<file path="src/rtl/uart_mmio_pkg.sv">
// rtl/uart_mmio_pkg.sv - shared offsets, status bit indices and TX FSM encoding
package uart_mmio_pkg;

  localparam logic [31:0] STATUS_OFF = 32'h0;
  localparam logic [31:0] RXDATA_OFF = 32'h4;
  localparam logic [31:0] TXDATA_OFF = 32'h8;

  localparam int ST_TX_SPACE = 0;
  localparam int ST_RX_VALID = 1;
  localparam int ST_RX_OVR   = 2;
  localparam int ST_TX_DROP  = 3;

  typedef enum logic {
    TX_IDLE = 1'b0,
    TX_SEND = 1'b1
  } tx_state_e;

endpackage

</file>
<file path="src/rtl/uart_tx_fifo.sv">
// rtl/uart_tx_fifo.sv - circular TX byte queue with combinational head
module uart_tx_fifo #(
  parameter int WIDTH = 8,
  parameter int DEPTH = 4
) (
  input  logic                     Clock,
  input  logic                     Reset,
  input  logic                     push,
  input  logic [WIDTH-1:0]         din,
  input  logic                     pop,
  output logic [WIDTH-1:0]         dout,
  output logic                     full,
  output logic                     empty,
  output logic [$clog2(DEPTH):0]   count
);

  localparam int AW = $clog2(DEPTH);

  logic [WIDTH-1:0] mem [DEPTH];
  logic [AW-1:0]    wr_ptr;
  logic [AW-1:0]    rd_ptr;
  logic             push_ok;
  logic             pop_ok;

  assign full    = (count == (AW + 1)'(DEPTH));
  assign empty   = (count == '0);
  assign push_ok = push && !full;
  assign pop_ok  = pop && !empty;
  assign dout    = mem[rd_ptr];

  // Storage array; contents need no reset because count gates visibility.
  always_ff @(posedge Clock) begin
    if (push_ok) begin
      mem[wr_ptr] <= din;
    end
  end

  // Pointers wrap naturally at DEPTH; count tracks occupancy for full/empty.
  always_ff @(posedge Clock) begin
    if (Reset) begin
      wr_ptr <= '0;
      rd_ptr <= '0;
      count  <= '0;
    end else begin
      if (push_ok) wr_ptr <= wr_ptr + 1'b1;
      if (pop_ok)  rd_ptr <= rd_ptr + 1'b1;
      if (push_ok && !pop_ok)      count <= count + 1'b1;
      else if (pop_ok && !push_ok) count <= count - 1'b1;
    end
  end

endmodule

</file>
<file path="src/rtl/uart_mmio_ctrl.sv">
// rtl/uart_mmio_ctrl.sv - CPU-facing UART window: RX holding reg, TX queue, sticky status
module uart_mmio_ctrl
  import uart_mmio_pkg::*;
#(
  parameter int          TX_DEPTH  = 4,
  parameter logic [31:0] BASE_ADDR = 32'h80000000
) (
  input  logic        Clock,
  input  logic        Reset,
  input  logic [31:0] Addr,
  input  logic [31:0] WriteData,
  input  logic [3:0]  IO_trans,
  input  logic        IO_recv,
  output logic [31:0] Received,
  output logic [7:0]  UartDataIn,
  output logic        UartDataInValid,
  input  logic        UartDataInReady,
  input  logic [7:0]  UartDataOut,
  input  logic        UartDataOutValid,
  output logic        UartDataOutReady
);

  localparam int CW = $clog2(TX_DEPTH) + 1;

  logic            is_load;
  logic            is_store;
  logic            ld_status;
  logic            ld_rxdata;
  logic            st_txdata;
  logic            rx_valid;
  logic            rx_overrun;
  logic            tx_drop;
  logic [7:0]      rx_byte;
  logic [7:0]      tx_data;
  logic            rx_accept;
  logic            ovr_set;
  logic            drop_set;
  logic            fifo_push;
  logic            fifo_pop;
  logic            fifo_full;
  logic            fifo_empty;
  logic [7:0]      fifo_dout;
  logic [CW-1:0]   unused_fifo_count;
  logic            unused_bits;
  tx_state_e       state;
  tx_state_e       state_next;

  // A cycle with both strobes is ambiguous and is treated as no access.
  assign is_load   = IO_recv && !IO_trans[0];
  assign is_store  = IO_trans[0] && !IO_recv;
  assign ld_status = is_load  && (Addr == BASE_ADDR + STATUS_OFF);
  assign ld_rxdata = is_load  && (Addr == BASE_ADDR + RXDATA_OFF);
  assign st_txdata = is_store && (Addr == BASE_ADDR + TXDATA_OFF);

  // A load that drains the holding register frees it for a same-cycle byte.
  assign rx_accept = UartDataOutValid && (!rx_valid || ld_rxdata);
  assign ovr_set   = UartDataOutValid && rx_valid && !ld_rxdata;
  assign fifo_push = st_txdata && !fifo_full;
  assign drop_set  = st_txdata && fifo_full;

  assign UartDataOutReady = !Reset;
  assign UartDataInValid  = (state == TX_SEND) && !Reset;
  assign UartDataIn       = Reset ? 8'h00 : tx_data;
  assign unused_bits      = ^{WriteData[31:8], IO_trans[3:1]};

  // Load data mux; undecoded or disqualified accesses read as zero.
  always_comb begin
    Received = '0;
    if (ld_status) begin
      Received[ST_TX_SPACE] = !fifo_full;
      Received[ST_RX_VALID] = rx_valid;
      Received[ST_RX_OVR]   = rx_overrun;
      Received[ST_TX_DROP]  = tx_drop;
    end else if (ld_rxdata) begin
      Received = {24'h0, rx_byte};
    end
  end

  // RX holding register and sticky flags; a new event wins over a status-read clear.
  always_ff @(posedge Clock) begin
    if (Reset) begin
      rx_valid   <= 1'b0;
      rx_byte    <= 8'h00;
      rx_overrun <= 1'b0;
      tx_drop    <= 1'b0;
    end else begin
      if (rx_accept) begin
        rx_byte  <= UartDataOut;
        rx_valid <= 1'b1;
      end else if (ld_rxdata) begin
        rx_valid <= 1'b0;
      end
      if (ovr_set)        rx_overrun <= 1'b1;
      else if (ld_status) rx_overrun <= 1'b0;
      if (drop_set)       tx_drop <= 1'b1;
      else if (ld_status) tx_drop <= 1'b0;
    end
  end

  uart_tx_fifo #(
    .WIDTH (8),
    .DEPTH (TX_DEPTH)
  ) u_tx_fifo (
    .Clock (Clock),
    .Reset (Reset),
    .push  (fifo_push),
    .din   (WriteData[7:0]),
    .pop   (fifo_pop),
    .dout  (fifo_dout),
    .full  (fifo_full),
    .empty (fifo_empty),
    .count (unused_fifo_count)
  );

  // Send FSM next state: pop only from idle, so every byte spends a cycle in idle.
  always_comb begin
    state_next = state;
    fifo_pop   = 1'b0;
    case (state)
      TX_IDLE: begin
        if (!fifo_empty) begin
          fifo_pop   = 1'b1;
          state_next = TX_SEND;
        end
      end
      TX_SEND: begin
        if (UartDataInReady) state_next = TX_IDLE;
      end
      default: state_next = TX_IDLE;
    endcase
  end

  // Send FSM state and the byte register presented to the transmitter.
  always_ff @(posedge Clock) begin
    if (Reset) begin
      state   <= TX_IDLE;
      tx_data <= 8'h00;
    end else begin
      state <= state_next;
      if (fifo_pop) tx_data <= fifo_dout;
    end
  end

endmodule

</file>
<file path="config.mk">
export PLATFORM = asap7
export DESIGN_NAME = uart_mmio_ctrl
export DESIGN_NICKNAME = d
export VERILOG_FILES = /design/src/rtl/uart_mmio_pkg.sv /design/src/rtl/uart_tx_fifo.sv /design/src/rtl/uart_mmio_ctrl.sv
export SDC_FILE = /design/constraint.sdc
export NUM_CORES = 1
export LEC_CHECK = 0
export BUFFER_PORTS_ARGS = -buffer_cell BUFx2_ASAP7_75t_R
export CAP_MARGIN = 10
export CORE_AREA = 2 2 12.3 12.5
export CORNER = TC
export DETAILED_ROUTE_END_ITERATION = 12
export DIE_AREA = 0 0 14.3 14.5
export GPL_ROUTABILITY_DRIVEN = 0
export GPL_TIMING_DRIVEN = 1
export PLACE_DENSITY = 0.74
export SYNTH_ARGS = -nofsm -noshare
export SYNTH_HDL_FRONTEND = slang
export SYNTH_SLANG_ARGS = --single-unit
</file>
<file path="constraint.sdc">
# times in ps, capacitances in fF
create_clock -name Clock -period 323 [get_ports Clock]
set_input_delay 48.45 -clock Clock [delete_from_list [all_inputs] [get_ports Clock]]
set_output_delay 48.45 -clock Clock [all_outputs]
set_load 2 [all_outputs]
</file>
<file path="asap7_excerpts/config.mk">
# Excerpt of asap7/config.mk
# The design's config.mk overrides what is set with ?=.
export DONT_USE_CELLS          = *x1p*_ASAP7* *xp*_ASAP7*
export DONT_USE_CELLS          += SDF* ICG*
export IO_PLACER_H             ?= M4
export IO_PLACER_V             ?= M5
export MIN_ROUTING_LAYER       ?= M2
export MIN_CLK_ROUTING_LAYER   ?= M4
export MAX_ROUTING_LAYER       ?= M7
</file>
<file path="asap7_excerpts/tech.lef">
# Excerpt of asap7/lef/asap7_tech_1x_201209.lef
LAYER M1
  TYPE ROUTING ;
  DIRECTION VERTICAL ;
  PITCH 0.036 ;
  WIDTH 0.018 ;
END M1
LAYER M2
  TYPE ROUTING ;
  DIRECTION HORIZONTAL ;
  WIDTH 0.018 ;
  PITCH 0.045 0.036 ;
END M2
LAYER M3
  TYPE ROUTING ;
  DIRECTION VERTICAL ;
  PITCH 0.036 ;
  WIDTH 0.018 ;
END M3
LAYER M4
  TYPE ROUTING ;
  DIRECTION HORIZONTAL ;
  PITCH 0.048 ;
  WIDTH 0.024 ;
END M4
LAYER M5
  TYPE ROUTING ;
  DIRECTION VERTICAL ;
  PITCH 0.048 ;
  WIDTH 0.024 ;
END M5
LAYER M6
  TYPE ROUTING ;
  DIRECTION HORIZONTAL ;
  PITCH 0.064 ;
  WIDTH 0.032 ;
END M6
LAYER M7
  TYPE ROUTING ;
  DIRECTION VERTICAL ;
  PITCH 0.064 ;
  WIDTH 0.032 ;
  TYPE ROUTING ;
  DIRECTION VERTICAL ;
END M7
# Excerpt of asap7/lef/asap7sc7p5t_28_R_1x_220121a.lef
SITE asap7sc7p5t
  CLASS CORE ;
  SIZE 0.054 BY 0.270 ;
END asap7sc7p5t
</file>
<file path="asap7_excerpts/setRC.tcl">
# Excerpt of asap7/setRC.tcl
# Resistance in kohm and capacitance in fF, per um of wire. Final timing uses extracted values instead.
set_layer_rc -layer M2 -resistance 4.62311E-02 -capacitance 1.84542E-01
set_layer_rc -layer M3 -resistance 3.63251E-02 -capacitance 1.53955E-01
set_layer_rc -layer M4 -resistance 2.03083E-02 -capacitance 1.89434E-01
set_layer_rc -layer M5 -resistance 1.93005E-02 -capacitance 1.71593E-01
set_layer_rc -layer M6 -resistance 1.18619E-02 -capacitance 1.76146E-01
set_layer_rc -layer M7 -resistance 1.25311E-02 -capacitance 1.47030E-01
set_wire_rc -signal -resistance 3.23151E-02 -capacitance 1.73323E-01
set_wire_rc -clock -resistance 5.13971E-02 -capacitance 1.44549E-01
</file>
<file path="asap7_excerpts/cells.lib">
/* Parts of the Liberty data used for synthesis and timing (excerpt, values as in the source).
   Cells: for some kinds of gate, the type with the most instances after synthesis of run 1. Some
   cells of the worst setup path after layout of run 1 are included. Delay tables are given for some
   arcs of that path, cut to the rows and columns near its slews and loads. Further tables are
   examples, with their first few index points only. All files have the units and conditions of the
   first. Everything else is left out. */
/* asap7/lib/NLDM/asap7sc7p5t_INVBUF_RVT_TT_nldm_220122.lib.gz */
library (asap7sc7p5t_INVBUF_RVT_TT_nldm_211120) {
  delay_model : table_lookup;
  capacitive_load_unit (1,ff);
  leakage_power_unit : "1pW";
  time_unit : "1ps";
  voltage_unit : "1V";
  input_threshold_pct_fall : 50;
  input_threshold_pct_rise : 50;
  nom_temperature : 25;
  nom_voltage : 0.7;
  output_threshold_pct_fall : 50;
  output_threshold_pct_rise : 50;
  slew_lower_threshold_pct_fall : 10;
  slew_lower_threshold_pct_rise : 10;
  slew_upper_threshold_pct_fall : 90;
  slew_upper_threshold_pct_rise : 90;
  operating_conditions (PVT_0P7V_25C) {
    process : 1;
    temperature : 25;
    voltage : 0.7;
  }
  lu_table_template (delay_template_7x7_x1) {
    variable_1 : input_net_transition;
    variable_2 : total_output_net_capacitance;
  }
  cell (BUFx2_ASAP7_75t_R) {
    area : 0.0729;
    leakage_power () {
      value : 136.426;
    }
    pin (Y) {
      direction : output;
      function : "A";
      max_capacitance : 92.16;
    }
    pin (A) {
      direction : input;
      capacitance : 0.534279;
    }
  }
  cell (BUFx6f_ASAP7_75t_R) {
    area : 0.1458;
    pin (Y) {
      direction : output;
      function : "A";
      max_capacitance : 184.32;
      timing () {
        related_pin : "A";
        timing_sense : positive_unate;
        timing_type : combinational;
        cell_rise (delay_template_7x7_x1) {
          index_1 ("10, 20, 40");
          index_2 ("2.88, 5.76");
          values ( \
            "16.4199, 18.8364", \
            "19.7255, 22.1322", \
            "24.7103, 27.1907" \
          );
        }
      }
    }
    pin (A) {
      direction : input;
      capacitance : 1.20287;
    }
  }
  cell (INVx1_ASAP7_75t_R) {
    area : 0.04374;
    leakage_power () {
      value : 51.1588;
    }
    pin (Y) {
      direction : output;
      function : "!A";
      max_capacitance : 46.08;
    }
    pin (A) {
      direction : input;
      capacitance : 0.619928;
    }
  }
}
/* asap7/lib/NLDM/asap7sc7p5t_OA_RVT_TT_nldm_211120.lib.gz */
library (asap7sc7p5t_OA_RVT_TT_nldm_211120) {
  cell (OA211x2_ASAP7_75t_R) {
    area : 0.11664;
    leakage_power () {
      value : 158.446;
    }
    pin (Y) {
      direction : output;
      function : "(A1 * B * C) + (A2 * B * C)";
      max_capacitance : 92.16;
    }
    pin (A1) {
      direction : input;
      capacitance : 0.488092;
    }
    pin (A2) {
      direction : input;
      capacitance : 0.516908;
    }
    pin (B) {
      direction : input;
      capacitance : 0.393812;
    }
    pin (C) {
      direction : input;
      capacitance : 0.404454;
    }
  }
}
/* asap7/lib/NLDM/asap7sc7p5t_SEQ_RVT_TT_nldm_220123.lib */
library (asap7sc7p5t_SEQ_RVT_TT_nldm_220123) {
  power_lut_template (passive_power_template_7x1) {
    variable_1 : input_transition_time;
  }
  cell (DFFHQNx1_ASAP7_75t_R) {
    area : 0.2916;
    leakage_power () {
      value : 229.737;
    }
    pin (QN) {
      direction : output;
      function : "IQN";
      max_capacitance : 46.08;
    }
    pin (CLK) {
      direction : input;
      capacitance : 0.474736;
      internal_power () {
        when : "(!D * !QN)";
        fall_power (passive_power_template_7x1) {
          index_1 ("5, 10");
          values ( \
            "0.573837, 0.570405" \
          );
        }
      }
    }
    pin (D) {
      direction : input;
      capacitance : 0.558822;
    }
    ff (IQN,IQNN) {
      clocked_on : "CLK";
      next_state : "!D";
    }
  }
}
/* asap7/lib/NLDM/asap7sc7p5t_SIMPLE_RVT_TT_nldm_211120.lib.gz */
library (asap7sc7p5t_SIMPLE_RVT_TT_nldm_211120) {
  lu_table_template (delay_template_7x7_x1) {
    variable_1 : input_net_transition;
    variable_2 : total_output_net_capacitance;
  }
  cell (NOR2x2_ASAP7_75t_R) {
    area : 0.1458;
    pin (Y) {
      direction : output;
      function : "(!A * !B)";
      max_capacitance : 92.16;
      timing () {
        related_pin : "B";
        timing_sense : negative_unate;
        timing_type : combinational;
        cell_rise (delay_template_7x7_x1) {
          index_1 ("40, 80");
          index_2 ("1.44, 2.88, 5.76");
          values ( \
            "15.8227, 20.4957, 27.949", \
            "20.1114, 26.5314, 36.6688" \
          );
        }
      }
    }
    pin (A) {
      direction : input;
      capacitance : 1.93079;
    }
    pin (B) {
      direction : input;
      capacitance : 2.05083;
    }
  }
  cell (OR3x2_ASAP7_75t_R) {
    area : 0.10206;
    pin (Y) {
      direction : output;
      function : "(A) + (B) + (C)";
      max_capacitance : 92.16;
      timing () {
        related_pin : "A";
        timing_sense : positive_unate;
        timing_type : combinational;
        cell_fall (delay_template_7x7_x1) {
          index_1 ("10, 20, 40");
          index_2 ("5.76, 11.52, 23.04");
          values ( \
            "44.5326, 55.5677, 75.3461", \
            "47.1283, 58.1856, 77.9579", \
            "53.2146, 64.2504, 84.0302" \
          );
        }
      }
    }
    pin (A) {
      direction : input;
      capacitance : 0.59146;
    }
    pin (B) {
      direction : input;
      capacitance : 0.551112;
    }
    pin (C) {
      direction : input;
      capacitance : 0.58047;
    }
  }
  cell (OR4x1_ASAP7_75t_R) {
    area : 0.10206;
    pin (Y) {
      direction : output;
      function : "(A) + (B) + (C) + (D)";
      max_capacitance : 46.08;
      timing () {
        related_pin : "D";
        timing_sense : positive_unate;
        timing_type : combinational;
        cell_fall (delay_template_7x7_x1) {
          index_1 ("5, 10");
          index_2 ("0.72, 1.44");
          values ( \
            "36.674, 40.7448", \
            "37.6846, 41.7428" \
          );
        }
      }
    }
    pin (A) {
      direction : input;
      capacitance : 0.596175;
    }
    pin (B) {
      direction : input;
      capacitance : 0.551855;
    }
    pin (C) {
      direction : input;
      capacitance : 0.547777;
    }
    pin (D) {
      direction : input;
      capacitance : 0.567232;
    }
  }
}
</file>
# Word level (Yosys, flattened, before mapping)
# Memory sizes are Yosys's and may differ from the RTL's. A register that Yosys moved wholly into a read port is not among the register bits.
# Index checks and enable logic that the tools add are counted.
# word_totals
regBits	19
mem_bits_rw	32
inputBits	81
output_inout_bits	42
mem_count	1
# mem_list
memory	depth	width	read_ports	rd_clocked_by_memory_dff	write_ports	line_no	text
u_tx_fifo.mem	4	8	1	1	1	uart_tx_fifo.sv:19	logic [WIDTH-1:0] mem [DEPTH];
# classes
n_addsub	4
eq_ne	4
n_mux	17
bitwise_logic	1
n_reduce_logical	30
# ops
op	count
32-bit equality test (second input constant)	3
28-bit 2-to-1 mux	1
8-bit 2-to-1 mux	2
1-bit logical AND	15
1-bit 2-to-1 mux	10
1-bit logical NOT	9
2-bit nonzero test	4
3-bit 2-to-1 mux	2
2-bit by 1-bit adder with 2-bit output (second input constant)	2
4-bit 2-to-1 mux	1
3-bit by 1-bit adder with 3-bit output (second input constant)	1
3-bit equality test (second input constant)	1
3-bit logical NOT	1
3-bit by 1-bit subtractor with 3-bit output (second input constant)	1
1-bit case mux with 2 select lines	1
1-bit logical OR	1
1-bit inverter	1

# Longest topological paths before layout
# Gate-level depths: netlist of run 1.
# logic_depth
word_depth	9
ltp_mapped	8
mapped_depth_nobuf	5

# By module
# From an unflattened synthesis of run 1, not the netlist that was laid out.
# hier_totals
cells_unflattened	381
area_unflattened_um2	47.327
# by_module_without_submodules
mod	n_inst	cells_each	area_per_inst_um2
uart_tx_fifo	1	230	28.970
uart_mmio_ctrl	1	151	18.356

# Least setup slack after synthesis of run 1
# No wires, ideal clock.
# synth_path
path_type	input to output
startpoint	input Addr[21]
endpoint	output Received[4]
arrival_ps	281.5
required_time_ps	274.6
setup_slack_ps	-6.9
cell_stages	6
n_path_buf	1
path_cell_list	OR4x1 -> OR5x1 -> OR4x2 -> BUFx6f -> OR3x2 -> NOR2x2
# synth_via
elab_chain_cells	4
word_cells_on_any_way	6
classes_between	eq/ne: 2; mux: 2; reduce/logical: 2
# synth_rtl
element	line_no	text
start, declared	uart_mmio_ctrl.sv:10	input logic [31:0] Addr,
32-bit equality test	uart_mmio_ctrl.sv:52	assign ld_rxdata = is_load && (Addr == BASE_ADDR + RXDATA_OFF);
1-bit logical AND	uart_mmio_ctrl.sv:52	
8-bit 2-to-1 mux	uart_mmio_ctrl.sv:74	end else if (ld_rxdata) begin
28-bit 2-to-1 mux *	uart_mmio_ctrl.sv:69	if (ld_status) begin
end, declared	uart_mmio_ctrl.sv:14	output logic [31:0] Received,
# Mark *: on every way between the ends. The rest lies on a longest branch, timed or not.

# Worst setup path after layout of run 1
# layout_path
startpoint	input Addr[7]
endpoint	output Received[5]
# The elaborated chain is that of the path after synthesis.

# Cells and area after synthesis of run 1, for the excerpt's cell types
# synth_cell_usage
lib_cell	count	total_area_um2
DFFHQNx1	59	17.204
BUFx2	45	3.280
INVx1	39	1.706
OA211x2	28	3.266
OR4x1	14	1.429
NOR2x2	4	0.583
BUFx6f	1	0.146
OR3x2	1	0.102
other types (25)	198	20.835
total	389	48.551

# Cell delays on the worst setup path of the routed design of run 1
# With extracted wires. A load is pins plus wire; the timer also models wire resistance, so a delay can differ from the table's value at that load.
# layout_path_start
path_type	input to output
port_arrival_ps	48.4
# layout_path_arcs
lib_cell	arc	edge_in_out	input_wire_delay_ps	input_slew_ps	fanout	load_fF	cell_delay_ps
BUFx6f	A->Y	fall->fall	0.1	0.4	1	0.68	12.4
OR4x1	D->Y	fall->fall	0.1	5.4	2	1.22	39.6
OR5x1	A->Y	fall->fall	0.1	17.6	1	0.78	39.5
OR4x2	B->Y	fall->fall	0.1	16.3	2	2.05	47.4
OR3x2	A->Y	fall->fall	0.2	19.5	4	9.35	52.8
NOR2x2	B->Y	fall->rise	1.8	44.8	1	1.27	15.7
BUFx6f	A->Y	rise->rise	0.1	18.6	1	2.34	18.7
# layout_capture
arrival_ps	277.5
required_time_ps	274.5
setup_slack_ps	-2.9

==> impl_metrics.py, run 1 <==
metrics = {
    "floorplan": {
        "core_area_sq_um": 105,
        "io_pins": 123,
        "row_count": 38,
        "initial_core_util_pct": 46.4,
        "die_area_sq_um": 207,
        "dieHeight_microns": 14.5,
        "die_x_microns": 14.3,
    },
    "sta": {
        "min_period_ps": 326,
        "skew_ps": 4.72,
        "finalHoldViolations": 0,
        "hold_slack_ps": 6.94,
        "tightest_slew_ps": 118,
        "relSlewSlack_pct": 63.2,
        "setup_slack_ps": -2.92,
        "fin_crit_sh_pct": 101,
        "setup_viol": 8,
        "final_max_slew_viol_count": 0,
        "tns_ps": -13.7,
        "rsz0062_at_grt": "true",
        "maxClockFrequency_ghz": 3.07,
    },
    "clock_tree": {
        "cts-buffers-inserted": 9,
        "cts_tree": "done",
        "cts_max_level": 3,
        "path_clk_slew_ps": 33,
        "clk_latency_ps": 63,
        "cts.hold.buffers_added": 0,
        "cts.path.max_buffers": 2,
        "cts_root_buffer": "BUFx2",
        "cts_sinks": 59,
    },
    "finish": {
        "nNetsFinal": 543,
        "design_area_sq_um": 57.4,
        "syn2layout_area_growth_pct": 18.2,
        "final_cells": 543,
        "drive_gt1_share_pct": 38.3,
        "diodes": 0,
    },
    "routing": {
        "drtIter0Drc": 92,
        "wl_per_cell_microns": 1.94,
        "drt_wl_total_microns": 1050,
        "vias": 3655,
        "first_pass_iters": 4,
        "ant_nets": 0,
        "vias_per_cell": 6.73,
        "drc": 0,
    },
    "synthesis": {
        "async_reset_ff_share_pct": 0,
        "yosys_warnings": 1,
        "synthCells": 389,
        "netlist.area_leader.share_pct": 35.4,
        "netlist_top_cells_count": "59 x DFFHQNx1, 45 x BUFx2, 39 x INVx1",
        "synth_seq_cells": 59,
        "yosysMostFrequentCell": "DFFHQNx1",
        "ys_seq_area_share_pct": 35.4,
        "synth_area_leaders": "DFFHQNx1 35%, BUFx2 6.8%, OA211x2 6.7%",
        "yosysTopAreaCell": "DFFHQNx1",
        "synth_flop_cell": "DFFHQNx1",
        "avgSynthCellArea_sq_um": 0.125,
        "synth_area_sq_um": 48.6,
        "synth_cell_types": 33,
    },
    "grt": {
        "grt_max_degree": 34,
        "grt_pass1_wl_microns": 1690,
        "m4_usage_pct": 3.83,
        "track_usage_pct": 6.17,
        "use_m3_pct": 11.2,
        "grt_pass1_vias": 3468,
        "grt-ovfl-total": 0,
        "busiest_layer": "M2",
        "use_m2_pct": 12.7,
    },
    "run_status": {
        "run_status": "finished, violations left",
        "violations": "setup timing",
    },
    "worst_hold_path": {
        "hold_class": "input pin to flip-flop",
    },
    "critical_path": {
        "start_kind": "input pin",
        "crit_fanout": 4,
        "critPathArrivalTime_ps": 277,
        "critPathRequiredTime_ps": 275,
        "crit_type": "input pin to primary output",
        "worst_setup_path_end_kind": "primary output",
    },
    "flow_run": {
        "maxCapViolations": 0,
    },
    "power": {
        "p_leak_uw": 0.0533,
        "power.density_nw_per_um2": 12000,
        "vdd_ir_drop_max_v": 0.00510,
    },
    "place": {
        "post_dp_cell_area_sq_um": 54.9,
        "dp.cells": 527,
        "post-place-ws_ps": -10.3,
        "port_buffers": 71,
        "place_hpwl_microns": 844,
    },
}
## cells in the final DEF (no fill, tap or decap), drive strengths merged
master and instances:
NOR2 24, NOR3 2, OA21 22, OR4 15, AND4 28, OA211 28
TIELO 24, NAND3 9, AO21 8, AOI211 1, AND5 2, AOI21 26
NAND2 24, BUF 101, AND2 8, OAI22 2, OAI21 3, OR5 16
OR2 4, AND3 7, INV 44, DFFHQN 59, AO22 1, OR3 6
XNOR2 3
## power by group
| group | switching (uW) | internal (uW) | total [uW] |
|---|---|---|---|
| registers | 24.6 | 258 | 283 |
| logic | 108 | 127 | 234 |
| clock network | 87.2 | 82.8 | 170 |
## worst max-delay path: stages
cell and delay, ps:
BUFx6f 12, OR4x1 40, OR5x1 40, OR4x2 47, OR3x2 53, NOR2x2 16
BUFx6f 19
## final timing paths
kind | start | endpoint | slack (ps) | cells past startpoint
worst max register to register | u_tx_fifo.count[1] | u_tx_fifo.mem[1][7] | 59 | 6
worst max-delay path | Addr[7] | Received[5] | -3 | 7
worst min register to register | u_tx_fifo.mem[2][2] | u_tx_fifo.mem[2][2] | 52 | 1
worst min-delay path | UartDataInReady | state | 7 | 3
## through the flow
stage	total power [uW]	utilization [%]
floorplan	493	-
global placement	524	52.5
detailed placement	527	52.5
CTS	691	54.8
global route	712	54.8
finish	687	54.8
## flip-flops by register name (all words and copies together), names as in the netlist
signal	count
rx_byte	8
tx_data	8
rx_valid	1
u_tx_fifo.mem	32
u_tx_fifo.count	3
rx_overrun	1
u_tx_fifo.rd_ptr	2
state	1
u_tx_fifo.wr_ptr	2
tx_drop	1
## kinds of logic (layout without fill, tap and decap cells)
family / count (synthesis) / count (layout) / synth area share (%)
simple gates: 145 / 145 / 31.1
compound gates: 91 / 91 / 21.0
buf+inv: 90 / 145 / 11.4
flops: 59 / 59 / 35.4
xor+xnor: 3 / 3 / 0.991
other cells: 1 / 24 / 0.0901
## area by class of cell
class	instances	area [sq um]
Fill cell	557	47.3
Multi-Input combinational cell	239	25.8
Sequential cell	59	17.2
Timing Repair Buffer	89	7.60
Tap cell	76	2.22
Inverter	40	1.76
Clock buffer	12	1.41
Tie cell	24	1.05
Clock inverter	4	0.335
## timing repair
action / in CTS / in global routing
setup buffers: 0 / 0
endpoints found under the setup margin: 8 / 8
resized for setup: 23 / 1
pin swaps: 6 / 1
## routing by layer
metal  wire length (microns)  vias up  part of all wire (%)
M3                       461      239                    44
M7                         0        -                     0
M5                        53        0                   5.0
M2                       399     1872                    38
M6                         0        0                     0
M4                       139       57                    13
M1                         -     1487                     -
(Power assumes the default switching activity.)
==> run 2: changes to the inputs <==
ABC_AREA = 1   (was default)
CORE_AREA = 2 2 12.5 12.7   (was 2 2 12.3 12.5)
DIE_AREA = 0 0 14.5 14.7   (was 0 0 14.3 14.5)
MAX_ROUTING_LAYER = M5   (was default)
PLACE_DENSITY = 0.75   (was 0.74)
==> impl_metrics.py, run 2 <==
metrics = {
    "run_status": {
        "run_status": "complete, no violations",
    },
    "place": {
        "port_buffers": 71,
        "post-place-ws_ps": 16.7,
        "place_hpwl_microns": 799,
    },
    "clock_tree": {
        "clk_latency_ps": 63,
        "cts.path.max_buffers": 2,
        "cts_tree": "done",
        "cts_max_level": 3,
        "cts_sinks": 59,
        "path_clk_slew_ps": 36,
        "cts-buffers-inserted": 9,
        "cts_setup_buffers": 0,
        "cts_root_buffer": "BUFx2",
    },
    "grt": {
        "m4_usage_pct": 2.05,
        "grt_max_degree": 18,
        "grt-ovfl-total": 0,
        "grt_pass1_vias": 3329,
        "grt_pass1_wl_microns": 1520,
        "use_m3_pct": 9.86,
        "use_m2_pct": 11.9,
        "track_usage_pct": 7.11,
        "busiest_layer": "M2",
    },
    "floorplan": {
        "initial_core_util_pct": 47.2,
        "die_x_microns": 14.5,
        "die_area_sq_um": 213,
        "core_area_sq_um": 110,
        "row_count": 39,
        "io_pins": 123,
        "dieHeight_microns": 14.7,
    },
    "synthesis": {
        "synth_area_sq_um": 51.8,
        "ys_seq_area_share_pct": 33.2,
        "synth_flop_cell": "DFFHQNx1",
        "synth_seq_cells": 59,
        "yosysTopAreaCell": "DFFHQNx1",
        "synth_area_leaders": "DFFHQNx1 33%, NAND2x1 14%, NOR2x1 7.9%",
        "yosys_warnings": 1,
        "synthCells": 430,
        "netlist_top_cells_count": "85 x NAND2x1, 59 x DFFHQNx1, 47 x NOR2x1",
        "netlist.area_leader.share_pct": 33.2,
        "avgSynthCellArea_sq_um": 0.120,
        "yosysMostFrequentCell": "NAND2x1",
        "async_reset_ff_share_pct": 0,
        "synth_cell_types": 26,
    },
    "power": {
        "pwr-share-seq_pct": 45.8,
        "p_leak_uw": 0.0567,
        "clock_power_share_pct": 37.3,
        "swShare_pct": 28.7,
        "combPwrFrac_pct": 16.9,
        "power_switching_uw": 146,
        "vdd_ir_drop_max_v": 0.00432,
        "p_int_uw": 364,
        "power.density_nw_per_um2": 8430,
        "power.total_uw": 510,
    },
    "finish": {
        "multi_input_area_sq_um": 29.4,
        "postLayoutCoreUtil_pct": 55.1,
        "seqCellArea_sq_um": 17.2,
        "final_cell_mix": "85 x NAND2x1, 85 x BUFx2, 59 x DFFHQNx1",
        "syn2layout_area_growth_pct": 16.7,
        "fill_cells": 573,
        "top_regs": "u_tx_fifo.mem (32), rx_byte (8), tx_data (8)",
        "diodes": 0,
        "largest_register_ffs": 32,
        "largest-register": "u_tx_fifo.mem",
        "nNetsFinal": 590,
        "drive_gt1_share_pct": 35.0,
    },
    "critical_path": {
        "start_kind": "flip-flop",
        "crit_type": "flip-flop to primary output",
        "worst_setup_path_end_kind": "primary output",
        "critPathRequiredTime_ps": 275,
        "crit_fanout": 3,
        "critPathArrivalTime_ps": 261,
    },
    "sta": {
        "fin_crit_sh_pct": 95.8,
        "finalHoldViolations": 0,
        "min_period_ps": 309,
        "tightest_slew_ps": 148,
        "skew_ps": 5.88,
        "setup_slack_ps": 13.7,
        "rsz0062_at_grt": "false",
        "tns_ps": 0,
        "maxClockFrequency_ghz": 3.23,
        "final_max_slew_viol_count": 0,
        "setup_viol": 0,
        "relSlewSlack_pct": 53.8,
    },
    "routing": {
        "m2_length_microns": 381,
        "ant_nets": 0,
        "first_pass_iters": 2,
        "wl_m4_microns": 84,
        "dr_wl_m3_microns": 404,
        "drc": 0,
        "vias": 3381,
        "drt_wl_total_microns": 949,
        "vias_per_cell": 5.71,
        "wl_per_cell_microns": 1.60,
        "drtIter0Drc": 32,
    },
    "flow_run": {
        "maxCapViolations": 0,
    },
    "worst_hold_path": {
        "hold_class": "input pin to flip-flop",
    },
}
-- run 2: changes by cell type after synthesis, moves of 6 or more --
cell,delta
NAND2x1,+61
AND4x1,-28
OA211x2,-28
NOR2x1,+27
OAI21x1,+25
AOI21x1,-24
OR5x1,-16
OR4x1,-14
NAND2x2,+13
NOR2x2,+10
AND3x1,+7
BUFx2,-7
INVx1,+6
-- run 2: per-stage QoR --
stage,area [sq um],instances,hold slack [ps]
finish,60.5,592,3.84
global route,60.5,592,0.0514
CTS,60.1,587,1.17
detailed placement,58.1,571,51.7
global placement,58.1,571,51.2
floorplan,52.8,453,49.6
-- run 2: cells by family (layout without fill, tap and decap cells) --
logic type / after synthesis / in the layout / synth area share, %
and+or+nand+nor: 202 / 202 / 39.6
buffers and inverters: 89 / 150 / 9.99
AOI/OAI and AO/OA: 78 / 78 / 16.8
DFF: 59 / 59 / 33.2
other: 1 / 24 / 0.0844
xor gates and xnor gates: 1 / 1 / 0.310
-- run 2: what timing repair did --
item                                    in CTS  in global routing
gates resized for setup                      0                  1
hold endpoints to repair                     0                  5
endpoints found under the setup margin       0                  1
hold buffers                                 0                  5
-- run 2: metal layers --
metal | vias to the layer above | part of all wire (%)
M1 | 1451 | -
M2 | 1706 | 40
M3 | 165 | 43
M4 | 59 | 8.9
M5 | 0 | 8.2
M6 | 0 | 0
M7 | - | 0
-- run 2: layout make-up --
class,instances,share of cell area [%]
flip-flops and latches,59,28.4
tie cells,24,1.74
multi-input cells,281,48.6
well taps,78,3.76
inverters,50,3.74
clock inverters,5,0.771
repair buffers,84,10.4
clock buffers,11,2.53
-- run 2: worst paths after layout --
path,startpoint,endpoint,slack [ps],depth (start not counted)
worst max-delay path,u_tx_fifo.count[2],Received[0],14,5
worst min-delay path,UartDataOut[1],rx_byte[1],4,3
worst max register to register,u_tx_fifo.count[0],tx_data[4],25,7
worst min register to register,u_tx_fifo.mem[2][6],u_tx_fifo.mem[2][6],50,1
-- run 2: worst max-delay path: stages, from the launching register on --
cell	delay, ps
DFFHQNx1	68
INVx1	22
AND3x2	39
INVx2	17
AO22x1	29
BUFx2	22
-- run 2: power groups by stage --
stage | clock, uW | sequential (uW) | combinational, uW
final | 190 | 233 | 86.3
after global placement | 0 | 243 | 83.9
after floorplan | 0 | 242 | 67.9
after detailed placement | 0 | 243 | 84.8
after CTS | 193 | 233 | 85.2
after global routing | 200 | 234 | 90.7
==> run 3: changes to the inputs <==
REMOVE_ABC_BUFFERS = 1   (was default)
==> impl_metrics.py, run 3 (same netlist as run 2, synthesis figures left out) <==
metrics = {
    "critical_path": {
        "crit_type": "flip-flop to primary output",
        "critPathRequiredTime_ps": 275,
        "critPathArrivalTime_ps": 259,
        "crit_fanout": 3,
        "start_kind": "flip-flop",
        "worst_setup_path_end_kind": "primary output",
    },
    "power": {
        "power_switching_uw": 136,
        "pwr-share-seq_pct": 44.7,
        "swShare_pct": 26.1,
        "power.density_nw_per_um2": 8570,
        "vdd_ir_drop_max_v": 0.00332,
        "p_leak_uw": 0.0576,
        "combPwrFrac_pct": 16.8,
        "p_int_uw": 386,
        "clock_power_share_pct": 38.5,
    },
    "clock_tree": {
        "cts_tree": "done",
        "clk_latency_ps": 63,
        "cts-buffers-inserted": 9,
        "path_clk_slew_ps": 34,
        "cts_max_level": 3,
        "cts.path.max_buffers": 2,
        "cts_sinks": 59,
        "cts_root_buffer": "BUFx2",
        "cts-resized-gates": 0,
    },
    "floorplan": {
        "die_area_sq_um": 213,
        "die_x_microns": 14.5,
        "dieHeight_microns": 14.7,
        "io_pins": 123,
        "row_count": 39,
        "core_area_sq_um": 110,
        "initial_core_util_pct": 47.2,
    },
    "routing": {
        "drtIter0Drc": 77,
        "first_pass_iters": 4,
        "vias": 3418,
        "wl_per_cell_microns": 1.68,
        "vias_per_cell": 5.73,
        "drc": 0,
        "drt_wl_total_microns": 1000,
        "ant_nets": 0,
    },
    "finish": {
        "syn2layout_area_growth_pct": 17.6,
        "multi_input_area_sq_um": 29.4,
        "largest-register": "u_tx_fifo.mem",
        "largest_register_ffs": 32,
        "final_cells": 596,
        "final_cell_mix": "89 x BUFx2, 85 x NAND2x1, 59 x DFFHQNx1",
        "seqCellArea_sq_um": 17.2,
        "nNetsFinal": 595,
        "mostFrequentLayoutCell": "BUFx2",
        "diodes": 0,
        "top_regs": "u_tx_fifo.mem (32), rx_byte (8), tx_data (8)",
        "drive_gt1_share_pct": 35.3,
        "fill_cells": 633,
    },
    "worst_hold_path": {
        "hold_class": "input pin to flip-flop",
    },
    "sta": {
        "hold_slack_ps": 9.14,
        "min_period_ps": 307,
        "tns_ps": 0,
        "maxClockFrequency_ghz": 3.26,
        "skew_ps": 6.31,
        "final_max_slew_viol_count": 0,
        "rsz0062_at_grt": "false",
        "tightest_slew_ps": 116,
        "relSlewSlack_pct": 63.6,
        "finalHoldViolations": 0,
        "fin_crit_sh_pct": 95.0,
        "setup_viol": 0,
    },
    "grt": {
        "grt-ovfl-total": 0,
        "grt_pass1_wl_microns": 1590,
        "track_usage_pct": 7.53,
        "grt_max_degree": 20,
        "grt_pass1_vias": 3348,
    },
    "place": {
        "place_hpwl_microns": 810,
        "port_buffers": 71,
        "dp.cells": 572,
    },
    "flow_run": {
        "maxCapViolations": 0,
    },
    "run_status": {
        "run_status": "complete, no violations",
    },
}
run 3: worst max-delay path: stages (launching register included):
cell and delay (ps):
DFFHQNx1 62, INVx1 21, AND3x1 41, INVx2 20, AO22x1 30, BUFx2 23
run 3: timing repair:
action | 4_1_cts | 5_1_grt
hold buffers | 0 | 8
endpoints found under the hold margin | 0 | 8
endpoints found under the setup margin | 0 | 1
setup buffers | 0 | 1
run 3: final cells by class:
cell class                      count  share of cell area, %
Timing Repair Buffer               89                   11.0
Sequential cell                    59                   28.2
Tie cell                           24                   1.72
Clock inverter                      1                  0.120
Inverter                           50                   3.71
Tap cell                           78                   3.73
Multi-Input combinational cell    281                   48.2
Clock buffer                       14                   3.30
run 3: worst paths after layout:
check	start	to	slack, ps	cells after the start
worst max-delay path	u_tx_fifo.count[2]	Received[0]	16	5
worst min-delay path	WriteData[4]	u_tx_fifo.mem[3][4]	9	3
worst max register to register	u_tx_fifo.count[2]	u_tx_fifo.mem[1][7]	39	8
worst min register to register	u_tx_fifo.mem[2][7]	u_tx_fifo.mem[2][7]	50	1
run 3: stage by stage:
step / setup WS (ps) / utilization [%] / total power [uW] / area [sq um]
floorplan: 29.7 / - / 303 / 49.9
global placement: 19.6 / 53.0 / 328 / 58.2
detailed placement: 18.2 / 53.0 / 329 / 58.2
CTS: 9.26 / 54.9 / 522 / 60.3
global route: 0.547 / 55.5 / 537 / 60.9
finish: 16.0 / 55.5 / 522 / 60.9
run 3: power by group through the flow:
stage | Combinational, uW | Sequential [uW] | Clock (uW)
floorplan | 60.4 | 242 | 0
global placement | 84.9 | 243 | 0
detailed placement | 86.0 | 243 | 0
CTS | 86.5 | 234 | 202
finish | 87.6 | 233 | 201
global route | 92.8 | 234 | 210
run 3: metal layers:
layer,vias up,track usage (%),wire (microns)
M1,1459,-,-
M2,1757,12.3,417
M3,153,10.9,437
M4,49,2.56,85
M5,0,2.60,61
M6,0,-,0
M7,-,-,0
